File: src/rtl/bias_dac_pkg.sv
// Shared definitions for the bias DAC front-end: code width, park codes and FSM states.
package bias_dac_pkg;

    localparam int DAC_W = 4;

    localparam logic [DAC_W-1:0] FC_PARK = 4'h0;
    localparam logic [DAC_W-1:0] Q_PARK  = 4'hF;

    typedef enum logic {
        SETTLED,
        RAMP
    } state_t;

endpackage

File: src/rtl/bias_slew_ch.sv
// One DAC channel: code register with one-LSB saturating step toward its target.
// With BIAS_DAC_SLEW_EN undefined a step loads the target directly.
module bias_slew_ch
    import bias_dac_pkg::*;
#(
    parameter logic [DAC_W-1:0] RST_CODE = '0
) (
    input  logic             clk,
    input  logic             rst,
    input  logic             step,
    input  logic [DAC_W-1:0] tgt,
    output logic [DAC_W-1:0] code,
    output logic             hit
);

    logic [DAC_W-1:0] nxt;

    // hit reports the post-step code against the target so the FSM can leave RAMP on the final step
    always_comb begin
        nxt = code;
`ifdef BIAS_DAC_SLEW_EN
        if (step) begin
            if (code < tgt && code != '1) begin
                nxt = code + DAC_W'(1);
            end else if (code > tgt && code != '0) begin
                nxt = code - DAC_W'(1);
            end
        end
        hit = (nxt == tgt);
`else
        if (step) begin
            nxt = tgt;
        end
        hit = (code == tgt);
`endif
    end

    always_ff @(posedge clk or posedge rst) begin
        if (rst) begin
            code <= RST_CODE;
        end else begin
            code <= nxt;
        end
    end

endmodule

File: src/rtl/bias_dac_ctrl.sv
// Bias DAC front-end: maps cutoff/resonance onto fc/Q DAC codes with optional slew limiting.
// Slew limiting (FSM + prescaler) is built only when BIAS_DAC_SLEW_EN is defined.
module bias_dac_ctrl
    import bias_dac_pkg::*;
#(
    parameter int STEP_DIV = 4
) (
    input  logic             clk,
    input  logic             rst,
    input  logic             tick,
    input  logic [10:0]      fc_reg,
    input  logic [3:0]       res,
    input  logic             filt_en,
    output logic [DAC_W-1:0] d_fc,
    output logic [DAC_W-1:0] d_q,
    output logic             settled
);

    logic [DAC_W-1:0] tgt_fc;
    logic [DAC_W-1:0] tgt_q;
    logic             step;
    logic             fc_hit;
    logic             q_hit;
    logic [6:0]       unused_fc_lsb;

    assign unused_fc_lsb = fc_reg[6:0];

    always_ff @(posedge clk or posedge rst) begin
        if (rst) begin
            tgt_fc <= FC_PARK;
            tgt_q  <= Q_PARK;
        end else if (filt_en) begin
            tgt_fc <= fc_reg[10:7];
            tgt_q  <= ~res;
        end else begin
            tgt_fc <= FC_PARK;
            tgt_q  <= Q_PARK;
        end
    end

    bias_slew_ch #(.RST_CODE(FC_PARK)) u_fc (
        .clk  (clk),
        .rst  (rst),
        .step (step),
        .tgt  (tgt_fc),
        .code (d_fc),
        .hit  (fc_hit)
    );

    bias_slew_ch #(.RST_CODE(Q_PARK)) u_q (
        .clk  (clk),
        .rst  (rst),
        .step (step),
        .tgt  (tgt_q),
        .code (d_q),
        .hit  (q_hit)
    );

`ifdef BIAS_DAC_SLEW_EN
    localparam logic [7:0] DIV_M1 = 8'(STEP_DIV - 1);

    state_t     state;
    logic [7:0] pcnt;

    assign step = (state == RAMP) && tick && (pcnt == DIV_M1);

    always_ff @(posedge clk or posedge rst) begin
        if (rst) begin
            state   <= SETTLED;
            pcnt    <= '0;
            settled <= 1'b1;
        end else begin
            case (state)
                SETTLED: begin
                    pcnt <= '0;
                    if (tgt_fc != d_fc || tgt_q != d_q) begin
                        state   <= RAMP;
                        settled <= 1'b0;
                    end
                end
                RAMP: begin
                    // prescaler keeps its phase across retargets; cleared only on leaving RAMP
                    if (fc_hit && q_hit) begin
                        state   <= SETTLED;
                        settled <= 1'b1;
                        pcnt    <= '0;
                    end else if (tick) begin
                        pcnt <= (pcnt == DIV_M1) ? '0 : pcnt + 8'd1;
                    end
                end
                default: begin
                    state   <= SETTLED;
                    settled <= 1'b1;
                    pcnt    <= '0;
                end
            endcase
        end
    end
`else
    // tick and STEP_DIV have no effect without slew limiting
    logic [8:0] unused_cfg;
    assign unused_cfg = {tick, 8'(STEP_DIV)};

    assign step = 1'b1;

    always_ff @(posedge clk or posedge rst) begin
        if (rst) begin
            settled <= 1'b1;
        end else begin
            settled <= fc_hit & q_hit;
        end
    end
`endif

endmodule

File: config.mk
export PLATFORM = asap7
export DESIGN_NAME = bias_dac_ctrl
export DESIGN_NICKNAME = d
export VERILOG_FILES = /design/src/rtl/bias_dac_pkg.sv /design/src/rtl/bias_slew_ch.sv /design/src/rtl/bias_dac_ctrl.sv
export SDC_FILE = /design/constraint.sdc
export NUM_CORES = 1
export LEC_CHECK = 0
export BUFFER_PORTS_ARGS = -buffer_cell BUFx2_ASAP7_75t_R
export CORE_MARGIN = 0.5
export CORE_UTILIZATION = 46
export CORNER = BC
export CTS_BUF_LIST = BUFx8_ASAP7_75t_R
export CTS_CLUSTER_DIAMETER = 50
export DETAILED_ROUTE_END_ITERATION = 10
export PLACE_DENSITY = 0.78
export SLEW_MARGIN = 25
export SYNTH_ARGS = -nofsm -noshare
export SYNTH_HDL_FRONTEND = slang
export SYNTH_SLANG_ARGS = --single-unit
File: constraint.sdc
# times in ps, capacitances in fF
create_clock -name clk -period 130 [get_ports clk]
set_input_delay 6.5 -clock clk [delete_from_list [all_inputs] [get_ports clk]]
set_output_delay 6.5 -clock clk [all_outputs]
set_load 2 [all_outputs]
File: asap7_excerpts/config.mk
# Some lines of asap7/config.mk
# The design's config.mk overrides what is set with ?=.
export DONT_USE_CELLS          = *x1p*_ASAP7* *xp*_ASAP7*
export DONT_USE_CELLS          += SDF* ICG*
export IO_PLACER_H             ?= M4
export IO_PLACER_V             ?= M5
export PLACE_DENSITY ?= 0.60
export MIN_ROUTING_LAYER       ?= M2
export MIN_CLK_ROUTING_LAYER   ?= M4
export MAX_ROUTING_LAYER       ?= M7
File: asap7_excerpts/tech.lef
# Some lines of asap7/lef/asap7_tech_1x_201209.lef
LAYER M1
  TYPE ROUTING ;
  DIRECTION VERTICAL ;
  PITCH 0.036 ;
  WIDTH 0.018 ;
END M1
LAYER M2
  TYPE ROUTING ;
  DIRECTION HORIZONTAL ;
  WIDTH 0.018 ;
  PITCH 0.045 0.036 ;
END M2
LAYER M3
  TYPE ROUTING ;
  DIRECTION VERTICAL ;
  PITCH 0.036 ;
  WIDTH 0.018 ;
END M3
LAYER M4
  TYPE ROUTING ;
  DIRECTION HORIZONTAL ;
  PITCH 0.048 ;
  WIDTH 0.024 ;
END M4
LAYER M5
  TYPE ROUTING ;
  DIRECTION VERTICAL ;
  PITCH 0.048 ;
  WIDTH 0.024 ;
END M5
LAYER M6
  TYPE ROUTING ;
  DIRECTION HORIZONTAL ;
  PITCH 0.064 ;
  WIDTH 0.032 ;
END M6
LAYER M7
  TYPE ROUTING ;
  DIRECTION VERTICAL ;
  PITCH 0.064 ;
  WIDTH 0.032 ;
  TYPE ROUTING ;
  DIRECTION VERTICAL ;
END M7
# Some lines of asap7/lef/asap7sc7p5t_28_R_1x_220121a.lef
SITE asap7sc7p5t
  CLASS CORE ;
  SIZE 0.054 BY 0.270 ;
END asap7sc7p5t
File: asap7_excerpts/setRC.tcl
# Some lines of asap7/setRC.tcl
# kohm/um and fF/um, for estimates until the routed wires are extracted.
set_layer_rc -layer M2 -resistance 4.62311E-02 -capacitance 1.84542E-01
set_layer_rc -layer M3 -resistance 3.63251E-02 -capacitance 1.53955E-01
set_layer_rc -layer M4 -resistance 2.03083E-02 -capacitance 1.89434E-01
set_layer_rc -layer M5 -resistance 1.93005E-02 -capacitance 1.71593E-01
set_layer_rc -layer M6 -resistance 1.18619E-02 -capacitance 1.76146E-01
set_layer_rc -layer M7 -resistance 1.25311E-02 -capacitance 1.47030E-01
set_wire_rc -signal -resistance 3.23151E-02 -capacitance 1.73323E-01
set_wire_rc -clock -resistance 5.13971E-02 -capacitance 1.44549E-01
File: asap7_excerpts/cells.lib
/* Excerpt of the cell library that the flow read, with its values unchanged. It holds, for a
   selection of cell families, the type with the most instances after synthesis of the first run.
   Some cells of the worst setup path after synthesis of the first run are included. Delay tables
   are given for some arcs of that path, cut to the rows and columns near its slews and loads. Of an
   arc's conditions, only those that set its delay on the path are kept. Units and nominal
   conditions, the same in each file, are given once. Everything else is left out. */
/* asap7/lib/NLDM/asap7sc7p5t_INVBUF_RVT_FF_nldm_220122.lib.gz */
library (asap7sc7p5t_INVBUF_RVT_FF_nldm_211120) {
  delay_model : table_lookup;
  capacitive_load_unit (1,ff);
  leakage_power_unit : "1pW";
  time_unit : "1ps";
  voltage_unit : "1V";
  nom_temperature : 0;
  nom_voltage : 0.77;
  operating_conditions (PVT_0P77V_0C) {
    process : 1;
    temperature : 0;
    voltage : 0.77;
  }
  cell (INVx1_ASAP7_75t_R) {
    area : 0.04374;
    leakage_power () {
      value : 32.6162;
    }
    pin (Y) {
      direction : output;
      function : "!A";
    }
    pin (A) {
      direction : input;
      capacitance : 0.683716;
    }
  }
}
/* asap7/lib/NLDM/asap7sc7p5t_SIMPLE_RVT_FF_nldm_211120.lib.gz */
library (asap7sc7p5t_SIMPLE_RVT_FF_nldm_250407) {
  lu_table_template (delay_template_7x7) {
    variable_1 : input_net_transition;
    variable_2 : total_output_net_capacitance;
  }
  cell (AND2x2_ASAP7_75t_R) {
    area : 0.08748;
    cell_leakage_power : 91.3895;
    leakage_power () {
      value : 91.3895;
    }
    pin (Y) {
      direction : output;
      function : "(A * B)";
    }
    pin (A) {
      direction : input;
      capacitance : 0.565527;
    }
    pin (B) {
      direction : input;
      capacitance : 0.577011;
    }
  }
  cell (AND4x1_ASAP7_75t_R) {
    area : 0.10206;
    pin (Y) {
      direction : output;
      function : "(A * B * C * D)";
      timing () {
        related_pin : "D";
        timing_sense : positive_unate;
        timing_type : combinational;
        cell_rise (delay_template_7x7) {
          index_1 ("10, 20");
          index_2 ("0.72, 1.44");
          values ( \
            "22.1376, 25.022", \
            "23.1777, 26.0617" \
          );
        }
      }
    }
    pin (A) {
      direction : input;
      capacitance : 0.65759;
    }
    pin (B) {
      direction : input;
      capacitance : 0.613859;
    }
    pin (C) {
      direction : input;
      capacitance : 0.612111;
    }
    pin (D) {
      direction : input;
      capacitance : 0.630056;
    }
  }
  cell (AND5x2_ASAP7_75t_R) {
    area : 0.2916;
    pin (Y) {
      direction : output;
      function : "(A * B * C * D * E)";
      timing () {
        related_pin : "A";
        timing_sense : positive_unate;
        timing_type : combinational;
        cell_rise (delay_template_7x7) {
          index_1 ("5, 10, 20");
          index_2 ("5.76, 11.52, 23.04");
          values ( \
            "29.0458, 38.1173, 54.2842", \
            "30.2261, 39.3147, 55.47", \
            "32.7199, 41.7832, 57.9742" \
          );
        }
      }
    }
    pin (A) {
      direction : input;
      capacitance : 1.08663;
    }
    pin (B) {
      direction : input;
      capacitance : 1.0386;
    }
    pin (C) {
      direction : input;
      capacitance : 1.07039;
    }
    pin (D) {
      direction : input;
      capacitance : 1.03709;
    }
    pin (E) {
      direction : input;
      capacitance : 1.02537;
    }
  }
  cell (XNOR2x1_ASAP7_75t_R) {
    area : 0.17496;
    cell_leakage_power : 147.466;
    leakage_power () {
      value : 147.466;
    }
    pin (Y) {
      direction : output;
      function : "(A * B) + (!A * !B)";
      timing () {
        related_pin : "A";
        timing_sense : positive_unate;
        timing_type : combinational;
        when : "B";
        cell_rise (delay_template_7x7) {
          index_1 ("20, 40");
          index_2 ("0.72, 1.44");
          values ( \
            "18.3108, 19.7479", \
            "22.0157, 23.4673" \
          );
        }
      }
    }
    pin (A) {
      direction : input;
      capacitance : 1.68122;
    }
    pin (B) {
      direction : input;
      capacitance : 1.69924;
    }
  }
}
/* asap7/lib/NLDM/asap7sc7p5t_SEQ_RVT_FF_nldm_220123.lib */
library (asap7sc7p5t_SEQ_RVT_FF_nldm_220123) {
  lu_table_template (delay_template_7x7) {
    variable_1 : input_net_transition;
    variable_2 : total_output_net_capacitance;
  }
  cell (DFFASRHQNx1_ASAP7_75t_R) {
    area : 0.37908;
    leakage_power () {
      value : 190.671;
    }
    pin (QN) {
      direction : output;
      function : "IQN";
      timing () {
        related_pin : "CLK";
        timing_sense : non_unate;
        timing_type : rising_edge;
        cell_rise (delay_template_7x7) {
          index_1 ("5, 10, 20");
          index_2 ("1.44, 2.88, 5.76");
          values ( \
            "40.4758, 46.3054, 55.9834", \
            "42.001, 47.8334, 57.5094", \
            "44.7092, 50.5411, 60.2201" \
          );
        }
      }
    }
    pin (CLK) {
      direction : input;
      capacitance : 0.503152;
    }
    pin (D) {
      direction : input;
      capacitance : 0.623429;
    }
    pin (RESETN) {
      direction : input;
      capacitance : 0.802909;
    }
    pin (SETN) {
      direction : input;
      capacitance : 1.16446;
    }
    ff (IQN,IQNN) {
      clear : "!SETN";
      clocked_on : "CLK";
      next_state : "!D";
      preset : "!RESETN";
    }
  }
}
---- The excerpt's cells in the synthesized netlist of the first run ----
cells by type
  cell type        count  area of all instances (µm²)
  INVx1            18     0.787
  DFFASRHQNx1      17     6.444
  XNOR2x1          4      0.700
  AND2x2           4      0.350
  AND5x2           1      0.292
  AND4x1           1      0.102
  other types (4)  10     1.108
  all cells        55     9.783

---- Worst setup path after synthesis of the first run, arc by arc ----
Ideal clock, no wire load.
launch
  kind .................................... reg-to-reg
  clock arrival at the launching flip-flop .. 0.0 ps
arcs
  cell type    pins       edge in and out  input transition (ps)  load capacitance (fF)  cell delay (ps)
  DFFASRHQNx1  CLK to QN  rise to rise     0.0                    2.32                   42.5
  XNOR2x1      A to Y     rise to rise     23.9                   0.63                   18.9
  AND4x1       D to Y     rise to rise     14.1                   1.08                   24.0
  AND5x2       A to Y     rise to rise     12.6                   0.62                   22.8
end of the path
  arrival time ............................ 108.2 ps
  data required time ...................... 115.1 ps
  setup slack ............................. 6.9 ps

==> results of run 1 <==
## per-stage QoR
step,instances,util,power (W),instance area (um^2),setup WS [ps]
6_report,152,0.780,0.000408,15.3,2.35
5_1_grt,152,0.780,0.000420,15.3,0.146
4_1_cts,152,0.780,0.000407,15.3,1.01
3_5_place_dp,122,0.654,0.000224,12.8,2.41
3_3_place_gp,122,0.654,0.000223,12.8,3.91
2_1_floorplan,71,-,0.000208,10.5,6.88
## critical path: stages, from the launching register on
cell and delay (ps):
DFFASRHQNx1 46, XNOR2x1 19, AND4x1 25, AND5x2 23
## worst max path at each step
stage	from	end	slack, ps	depth (start not counted)
global route	tgt_fc[2]	settled	0.1	3
floorplan	tgt_q[0]	settled	7	3
finish	tgt_q[0]	settled	2	3
detailed placement	u_fc.code[2]	settled	2	3
global placement	u_fc.code[2]	settled	4	3
CTS	u_fc.code[2]	settled	1	3
## cell families after synthesis
kind of cell,after synthesis
xor gates and xnor gates,8
buffers and inverters,19
DFF,17
other,1
and+or+nand+nor,10
## layout make-up
type,count,share of cell area
clock buffers,3,0.0344
clock inverters,1,0.00286
inverters,18,0.0515
multi-input cells,18,0.159
flip-flops and latches,17,0.422
well taps,32,0.0611
tie cells,17,0.0487
repair buffers,46,0.220
## flip-flops by register name, indices dropped and copies added, names as in the netlist
register / cells
tgt_fc: 4
tgt_q: 4
u_fc.code: 4
u_q.code: 4
settled: 1
## layout by cell type (no fill, tap or decap), drive strengths merged
cell type  synthesis  layout
NAND2              4       4
DFFASRHQN         17      17
AND5               1       1
BUF                1      49
TIEHI              1      17
AND4               1       1
INV               18      19
AND2               4       4
XNOR2              8       8
## what timing repair did
| action | CTS | global route |
|---|---|---|
| endpoints found under the hold margin | 25 | 0 |
| hold buffers | 26 | 0 |
| endpoints found under the setup margin | 0 | 1 |
## power groups by stage
stage | registers (W) | logic [W] | clock network [W]
after global routing | 0.000171 | 0.0000723 | 0.000177
final | 0.000170 | 0.0000689 | 0.000169
after floorplan | 0.000172 | 0.0000362 | 0
after CTS | 0.000170 | 0.0000677 | 0.000169
after detailed placement | 0.000173 | 0.0000511 | 0
after global placement | 0.000173 | 0.0000505 | 0
## per-layer routing
layer / vias up / share of wire
M1: 255 / -
M5: 0 / 0.064
M3: 39 / 0.55
M2: 348 / 0.31
M6: 0 / 0
M4: 16 / 0.083
M7: - / 0
==> metrics.yaml, run 1 <==
outcome: "finished clean"
die_h_um: 5.61
die-area_um2: 31.5
grt_max_degree: 18
synthDominantCellAreaShare: 0.659
area_delta_synth_final_pct: 56.2
io_pins: 28
yosysUniqueCellTypes: 10
swShare: 0.245
drive_above_1_share: 0.483
ir_drop_v: 0.00945
synthArstFlopShare: 1.00
r2r_cells: 3
period_share: 0.982
drv_cap: 0
fin_skew_ps: 1.07
drc: 0
grt_pass1_vias: 718
multi_input_area_um2: 2.43
synthXorXnorAreaFrac: 0.137
synth_fa_ha_area_frac: 0
cts.path.max_buffers: 2
cts_resized: 0
cts_tree: "done"
synthFlopType: "DFFASRHQNx1"
syn_area_per_cell_um2: 0.178
worst_ep_required_time_ps: 150
first_iter_violations: 10
numCtsBuffers: 3
hold_viol: 0
p_per_area_nw_per_um2: 26700
clk_pin_slew_ps: 10
placementRows: 16
clock_latency_ps: 33
yosysMostFrequentCell: "INVx1"
combPwrFrac: 0.169
hold_ws_ps: 4.07
gr-usage-all-layers: 0.0807
slew_viol_final: 0
synth_area_leaders: "DFFASRHQNx1 66%, INVx1 8.0%, XNOR2x1 7.2%, XNOR2x2 6.6%, AND2x2 3.6%"
rsz0062_at_grt: "false"
firstDrtPassIters: 2
rr_endpoint: "settled"
synth_top_area_cell: "DFFASRHQNx1"
use_m3: 0.177
cts-root-buf: "BUFx8"
worst_setup_path_start_kind: "flop"
syn-instance-count: 55
synthSimpleGateAreaFrac: 0.112
r2r-start: "tgt_q[0]"
r2r_slack_ps: 2
setup_viol_count_final: 0
vias: 658
seqPwrFrac: 0.417
arrival_ps: 147
worst_slew_margin_rel: 0.861
p_clk_frac: 0.414
antennaDiodeCount: 0
grt-ovfl-total: 0
wire_per_inst_um: 1.03
antenna_left: 0
finish.net_count: 140
fmax_ghz: 7.83
syn_area_um2: 9.78
wirelength_um: 157
wl_m2_um: 48
yosys_register_bits: 17
register_area_um2: 6.44
synth_compound_area_frac: 0
p_leak_nw: 7.13
gp_congestion: 0.487
use_m2: 0.138
p_sw_w: 0.000100
worstPathMaxFanout: 2
synth_comb_area_leader: "XOR/XNOR gates"
worst_pin_slew_ps: 44.5
coreArea_um2: 19.6
fillCellCount: 98
via_per_inst: 4.33
htree_levels: 1
hold_class: "in -> async"
ys.warnings.count: 1
path_class: "reg -> reg"
yosys-top-cells-count: "18 x INVx1, 17 x DFFASRHQNx1"
cts.sinks: 17
initial_utilization: 0.499
dp_hpwl_um: 94
dieWidth_um: 5.61
grt.busiest_layer: "M3"
m4_length_um: 13
grtUsagem4: 0.0262
m3_length_um: 86
endpoint_kind: "flop"
fin_crit_ps: 128
setup_tns_ps: 0
power.internal_w: 0.000308
synth.yosys.seq_area_share: 0.659
cts_setup_buffers: 0
grt_pass1_wl_um: 277
portBuffers: 19
Power figures use the tool's default switching activity.
==> inputs of run 2 (changes only) <==
Settings changed: ABC_AREA set to 1.
==> metrics.yaml, run 2 <==
outcome: "finished clean"
hold_viol: 0  # unchanged
cts_resized: 0  # unchanged
worstPathMaxFanout: 2  # unchanged
ys.warnings.count: 1  # unchanged
gp_congestion: 0.476  # -2.2%
path_class: "reg -> reg"
synthXorXnorAreaFrac: 0.138  # +0.00122
mostFrequentLayoutCell: "BUFx2"
fillCellCount: 106  # +8.2%
fin_skew_ps: 1.45  # +0.384 ps
wire_per_inst_um: 0.913  # -12%
power.internal_w: 0.000309  # +0.55%
io_pins: 28  # unchanged
cts.path.max_buffers: 2  # unchanged
htree_levels: 1  # unchanged
dp_hpwl_um: 106  # +12%
via_per_inst: 4.12  # -4.9%
die-area_um2: 32.4  # +2.8%
use_m3: 0.158  # -0.0195
crit_start: "tgt_fc[3]"
first_iter_violations: 2  # -8
arrival_ps: 132  # -15 ps
cts.sinks: 17  # unchanged
cts_tree: "done"
initial_utilization: 0.475  # -0.0245
placementRows: 17  # +1
hold_ws_ps: 6.03  # +1.96 ps
swShare: 0.259  # +0.0133
p_per_area_nw_per_um2: 26500  # -0.77%
cts-root-buf: "BUFx8"
combPwrFrac: 0.180  # +0.011
worst_setup_path_start_kind: "flop"
p_leak_nw: 7.35  # +3.1%
synthSimpleGateAreaFrac: 0.135  # +0.0237
yosys-top-cells-count: "18 x INVx1, 17 x DFFASRHQNx1, 8 x XOR2x1"
yosysUniqueCellTypes: 9  # -1
antennaDiodeCount: 0  # unchanged
clk_pin_slew_ps: 11  # about the same
period_share: 0.867  # -0.115
fin_ws_ps: 17.3  # +14.9 ps
synthArstFlopShare: 1.00  # unchanged
grt-ovfl-total: 0  # unchanged
grt.busiest_layer: "M3"
preCtsSetupSlack_ps: 18.3  # +15.9 ps
yosysMostFrequentCell: "INVx1"
syn_area_um2: 10.1  # +3.4%
clock_latency_ps: 33  # about the same
vias: 659  # +0.15%
worst_ep_required_time_ps: 150  # about the same
rsz0062_at_grt: "false"
firstDrtPassIters: 2  # unchanged
post-route-util: 0.739  # -0.0404
grt_max_degree: 12  # -6
synth_top_area_cell: "DFFASRHQNx1"
slew_viol_final: 0  # unchanged
fin_crit_ps: 113  # -14.9 ps
numCtsBuffers: 3  # unchanged
drv_cap: 0  # unchanged
area_delta_synth_final_pct: 55.8
layout_common_cells: "46 x BUFx2, 18 x INVx1, 17 x DFFASRHQNx1, 17 x TIEHIx1, 8 x XOR2x1"
finish.net_count: 146  # +4.3%
endpoint_kind: "flop"
hold_class: "in -> async"
dieWidth_um: 5.69  # +1.4%
grtUsagem4: 0.0214  # -0.00483
r2r-start: "tgt_fc[3]"
worst_slew_margin_rel: 0.849  # -0.0118
syn_area_per_cell_um2: 0.169  # -5.2%
seqPwrFrac: 0.410  # -0.007
setup_viol_count_final: 0  # unchanged
p_sw_w: 0.000108  # +7.9%
synth_compound_area_frac: 0  # unchanged
grt_pass1_wl_um: 259  # -6.5%
die_h_um: 5.69  # +1.4%
cts_setup_buffers: 0  # unchanged
design_area_um2: 15.8  # +3.1%
synthFlopType: "DFFASRHQNx1"
synth_area_leaders: "DFFASRHQNx1 64%, XOR2x1 14%, INVx1 7.8%, NAND2x1 5.2%, AND2x2 3.5%"
fmax_ghz: 8.87  # +13%
gr-usage-all-layers: 0.0708  # -0.00987
drive_above_1_share: 0.444  # -0.0389
synthDominantCellAreaShare: 0.637  # -0.0218
grt_pass1_vias: 684  # -4.7%
ir_drop_v: 0.00905  # -4.3%
coreArea_um2: 21.3  # +8.8%
yosys_register_bits: 17  # unchanged
drc: 0  # unchanged
worst_pin_slew_ps: 48.3  # +3.78 ps
wirelength_um: 146  # -7.0%
portBuffers: 19  # unchanged
synth.yosys.seq_area_share: 0.637  # -0.0218
use_m2: 0.126  # -0.0128
setup_tns_ps: 0  # unchanged
p_clk_frac: 0.411  # -0.003
synth_fa_ha_area_frac: 0  # unchanged
syn-instance-count: 60  # +9.1%
synth_comb_area_leader: "XOR/XNOR gates"
post_dp_cell_area_um2: 13.2  # +3.1%
antenna_left: 0  # unchanged
run 2: power by group through the flow:
| stage | clock network (W) | registers [W] | logic (W) |
|---|---|---|---|
| after detailed placement | 0 | 0.000174 | 0.0000571 |
| after global placement | 0 | 0.000174 | 0.0000560 |
| final | 0.000171 | 0.000171 | 0.0000750 |
| after CTS | 0.000172 | 0.000171 | 0.0000745 |
| after floorplan | 0 | 0.000173 | 0.0000418 |
| after global routing | 0.000180 | 0.000172 | 0.0000790 |
run 2: metrics by stage:
| stage | power [W] | cells |
|---|---|---|
| after global placement | 0.000230 | 129 |
| final | 0.000417 | 160 |
| after floorplan | 0.000215 | 76 |
| after global routing | 0.000430 | 160 |
| after CTS | 0.000418 | 160 |
| after detailed placement | 0.000231 | 129 |
run 2: area by class of cell:
cell class,count,area [um^2],area share
flip-flops and latches,17,6.44,0.409
clock inverters,1,0.0583,0.00370
clock buffers,3,0.525,0.0333
inverters,18,0.787,0.0500
multi-input cells,23,2.77,0.176
well taps,34,0.991,0.0629
tie cells,17,0.744,0.0472
repair buffers,47,3.44,0.218
run 2: what timing repair did:
action	CTS	global route
setup endpoints to repair	0	0
hold endpoints to repair	14	0
hold buffers	27	0
run 2: critical path, cell delays in order, from the launching register on:
cell	delay, ps
DFFASRHQNx1	47
XOR2x1	23
NOR2x1	10
NAND2x1	10
NOR2x2	8
run 2: cells by family after synthesis:
group / after synthesis
buf+inv: 19
flops: 17
simple gates: 15
xor+xnor: 8
other cells: 1
run 2: path summary, 6_finish.rpt:
check                                to  slack [ps]  depth (start not counted)
setup / recovery                settled          17                          4
hold / removal             u_fc.code[3]           6                          4
setup reg to reg                settled          17                          4
hold reg to reg            u_fc.code[1]          39                          1
max in group asynchronous   u_q.code[2]          68                          5
min in group clk               tgt_q[0]          10                          4
run 2: per-layer routing:
metal | part of all wire | vias to the layer above | routed length, um
M1 | - | 261 | -
M2 | 0.27 | 351 | 39
M3 | 0.59 | 32 | 86
M4 | 0.075 | 15 | 11
M5 | 0.062 | 0 | 9
M6 | 0 | 0 | 0
M7 | 0 | - | 0
==> inputs of run 3 (changes only) <==
Settings changed: MAX_ROUTING_LAYER set to M5.
==> metrics.yaml, run 3 (synthesized netlist as in run 2, its figures left out) <==
die_h_um: 5.69  # unchanged
fmax_ghz: 8.89  # +0.23%
ir_drop_v: 0.0112  # +24%
worst_ep_required_time_ps: 149  # about the same
slew_viol_final: 0  # unchanged
worst_slew_margin_rel: 0.853  # +0.00383
cts-root-buf: "BUFx8"
fillCellCount: 102  # -3.8%
cts.sinks: 17  # unchanged
hold_viol: 0  # unchanged
htree_levels: 1  # unchanged
cts_tree: "done"
clk_pin_slew_ps: 11  # about the same
placementRows: 17  # unchanged
cts.path.max_buffers: 2  # unchanged
grt_max_degree: 12  # unchanged
grt_pass1_vias: 678  # -0.88%
fin_skew_ps: 1.38  # -0.0757 ps
initial_utilization: 0.475  # unchanged
drc: 0  # unchanged
vias: 645  # -2.1%
r2r_slack_ps: 18  # about the same
die-area_um2: 32.4  # unchanged
grt_pass1_wl_um: 269  # +3.9%
io_pins: 28  # unchanged
worst_setup_path_start_kind: "flop"
worst_pin_slew_ps: 47.0  # -1.23 ps
coreArea_um2: 21.3  # unchanged
dp_hpwl_um: 106  # about the same
r2r_cells: 4  # unchanged
fin_ws_ps: 17.5  # +0.253 ps
rr_endpoint: "settled"
p_per_area_nw_per_um2: 26500  # about the same
firstDrtPassIters: 4  # +2
cts_resized: 0  # unchanged
wire_per_inst_um: 0.931  # +2.1%
antennaDiodeCount: 0  # unchanged
drive_above_1_share: 0.444  # unchanged
wirelength_um: 149  # +2.1%
r2r-start: "tgt_fc[0]"
path_class: "reg -> reg"
via_per_inst: 4.03  # -2.1%
antenna_left: 0  # unchanged
period_share: 0.865  # -0.00195
worstPathMaxFanout: 2  # unchanged
mostFrequentLayoutCell: "BUFx2"
finish.net_count: 146  # unchanged
preCtsSetupSlack_ps: 19.3  # +0.993 ps
numCtsBuffers: 3  # unchanged
hold_class: "in -> async"
rsz0062_at_grt: "false"
portBuffers: 19  # unchanged
setup_tns_ps: 0  # unchanged
endpoint_kind: "flop"
setup_viol_count_final: 0  # unchanged
grt-ovfl-total: 0  # unchanged
first_iter_violations: 8  # +6
drv_cap: 0  # unchanged
gp_congestion: 0.482  # +1.3%
dieWidth_um: 5.69  # unchanged
fin_crit_ps: 112  # -0.253 ps
post-route-util: 0.739  # unchanged
arrival_ps: 132  # about the same
endpoint: "settled"
clock_latency_ps: 33  # about the same
crit_start: "tgt_fc[0]"
outcome: "finished clean"
gr-usage-all-layers: 0.0935  # +0.0227
p_leak_nw: 7.35  # unchanged
layout_common_cells: "46 x BUFx2, 18 x INVx1, 17 x DFFASRHQNx1, 17 x TIEHIx1, 8 x XOR2x1"
area_delta_synth_final_pct: 55.8  # unchanged
-- run 3: cell counts in the layout (fill, tap and decap cells not counted) --
Identical to the previous run, type by type.
-- run 3: through the flow --
step | hold slack (ps) | total power, W | cell area, um^2 | std cells
6_report | 5.48 | 0.000418 | 15.8 | 160
5_1_grt | 6.61 | 0.000430 | 15.8 | 160
4_1_cts | 5.74 | 0.000418 | 15.8 | 160
3_5_place_dp | 12.2 | 0.000231 | 13.2 | 129
3_3_place_gp | 12.0 | 0.000230 | 13.2 | 129
2_1_floorplan | 0.646 | 0.000215 | 10.8 | 76
-- run 3: area by class of cell --
cell class	count	area (um^2)	share of cell area
Multi-Input combinational cell	23	2.77	0.176
Clock inverter	1	0.0583	0.00370
Tap cell	34	0.991	0.0629
Tie cell	17	0.744	0.0472
Clock buffer	3	0.525	0.0333
Timing Repair Buffer	47	3.44	0.218
Sequential cell	17	6.44	0.409
Inverter	18	0.787	0.0500
-- run 3: power by group --
| part | total [W] | switching [W] | internal (W) |
|---|---|---|---|
| combinational | 0.0000751 | 0.0000340 | 0.0000411 |
| clock | 0.000171 | 0.0000645 | 0.000107 |
| sequential | 0.000171 | 0.00000962 | 0.000161 |
| total | 0.000418 | 0.000108 | 0.000309 |
-- run 3: repair_timing --
item,in CTS,in global routing
endpoints found under the hold margin,14,0
setup buffers,0,0
hold buffers,27,0
-- run 3: worst max-delay path, cell delays in order (launching register included) --
cell and delay, ps:
DFFASRHQNx1 47, XOR2x1 23, NOR2x1 10, NAND2x1 11
NOR2x2 7
-- run 3: worst min path at each step --
stage                       from           end  slack [ps]  depth (start not counted)
after detailed placement  res[0]      tgt_q[0]          12                          2
after global routing         rst  u_fc.code[2]           7                          4
final                        rst  u_fc.code[2]           5                          4
after floorplan           res[0]      tgt_q[0]         0.6                          1
after global placement    res[2]      tgt_q[2]          12                          2
after CTS                    rst  u_fc.code[2]           6                          4
-- run 3: layer usage --
metal	share of wire	wire (um)	global-route usage
M2	0.28	42	0.135
M3	0.61	91	0.164
M4	0.047	7	0.0157
M5	0.054	8	0.0352
M6	0	0	-
M7	0	0	-
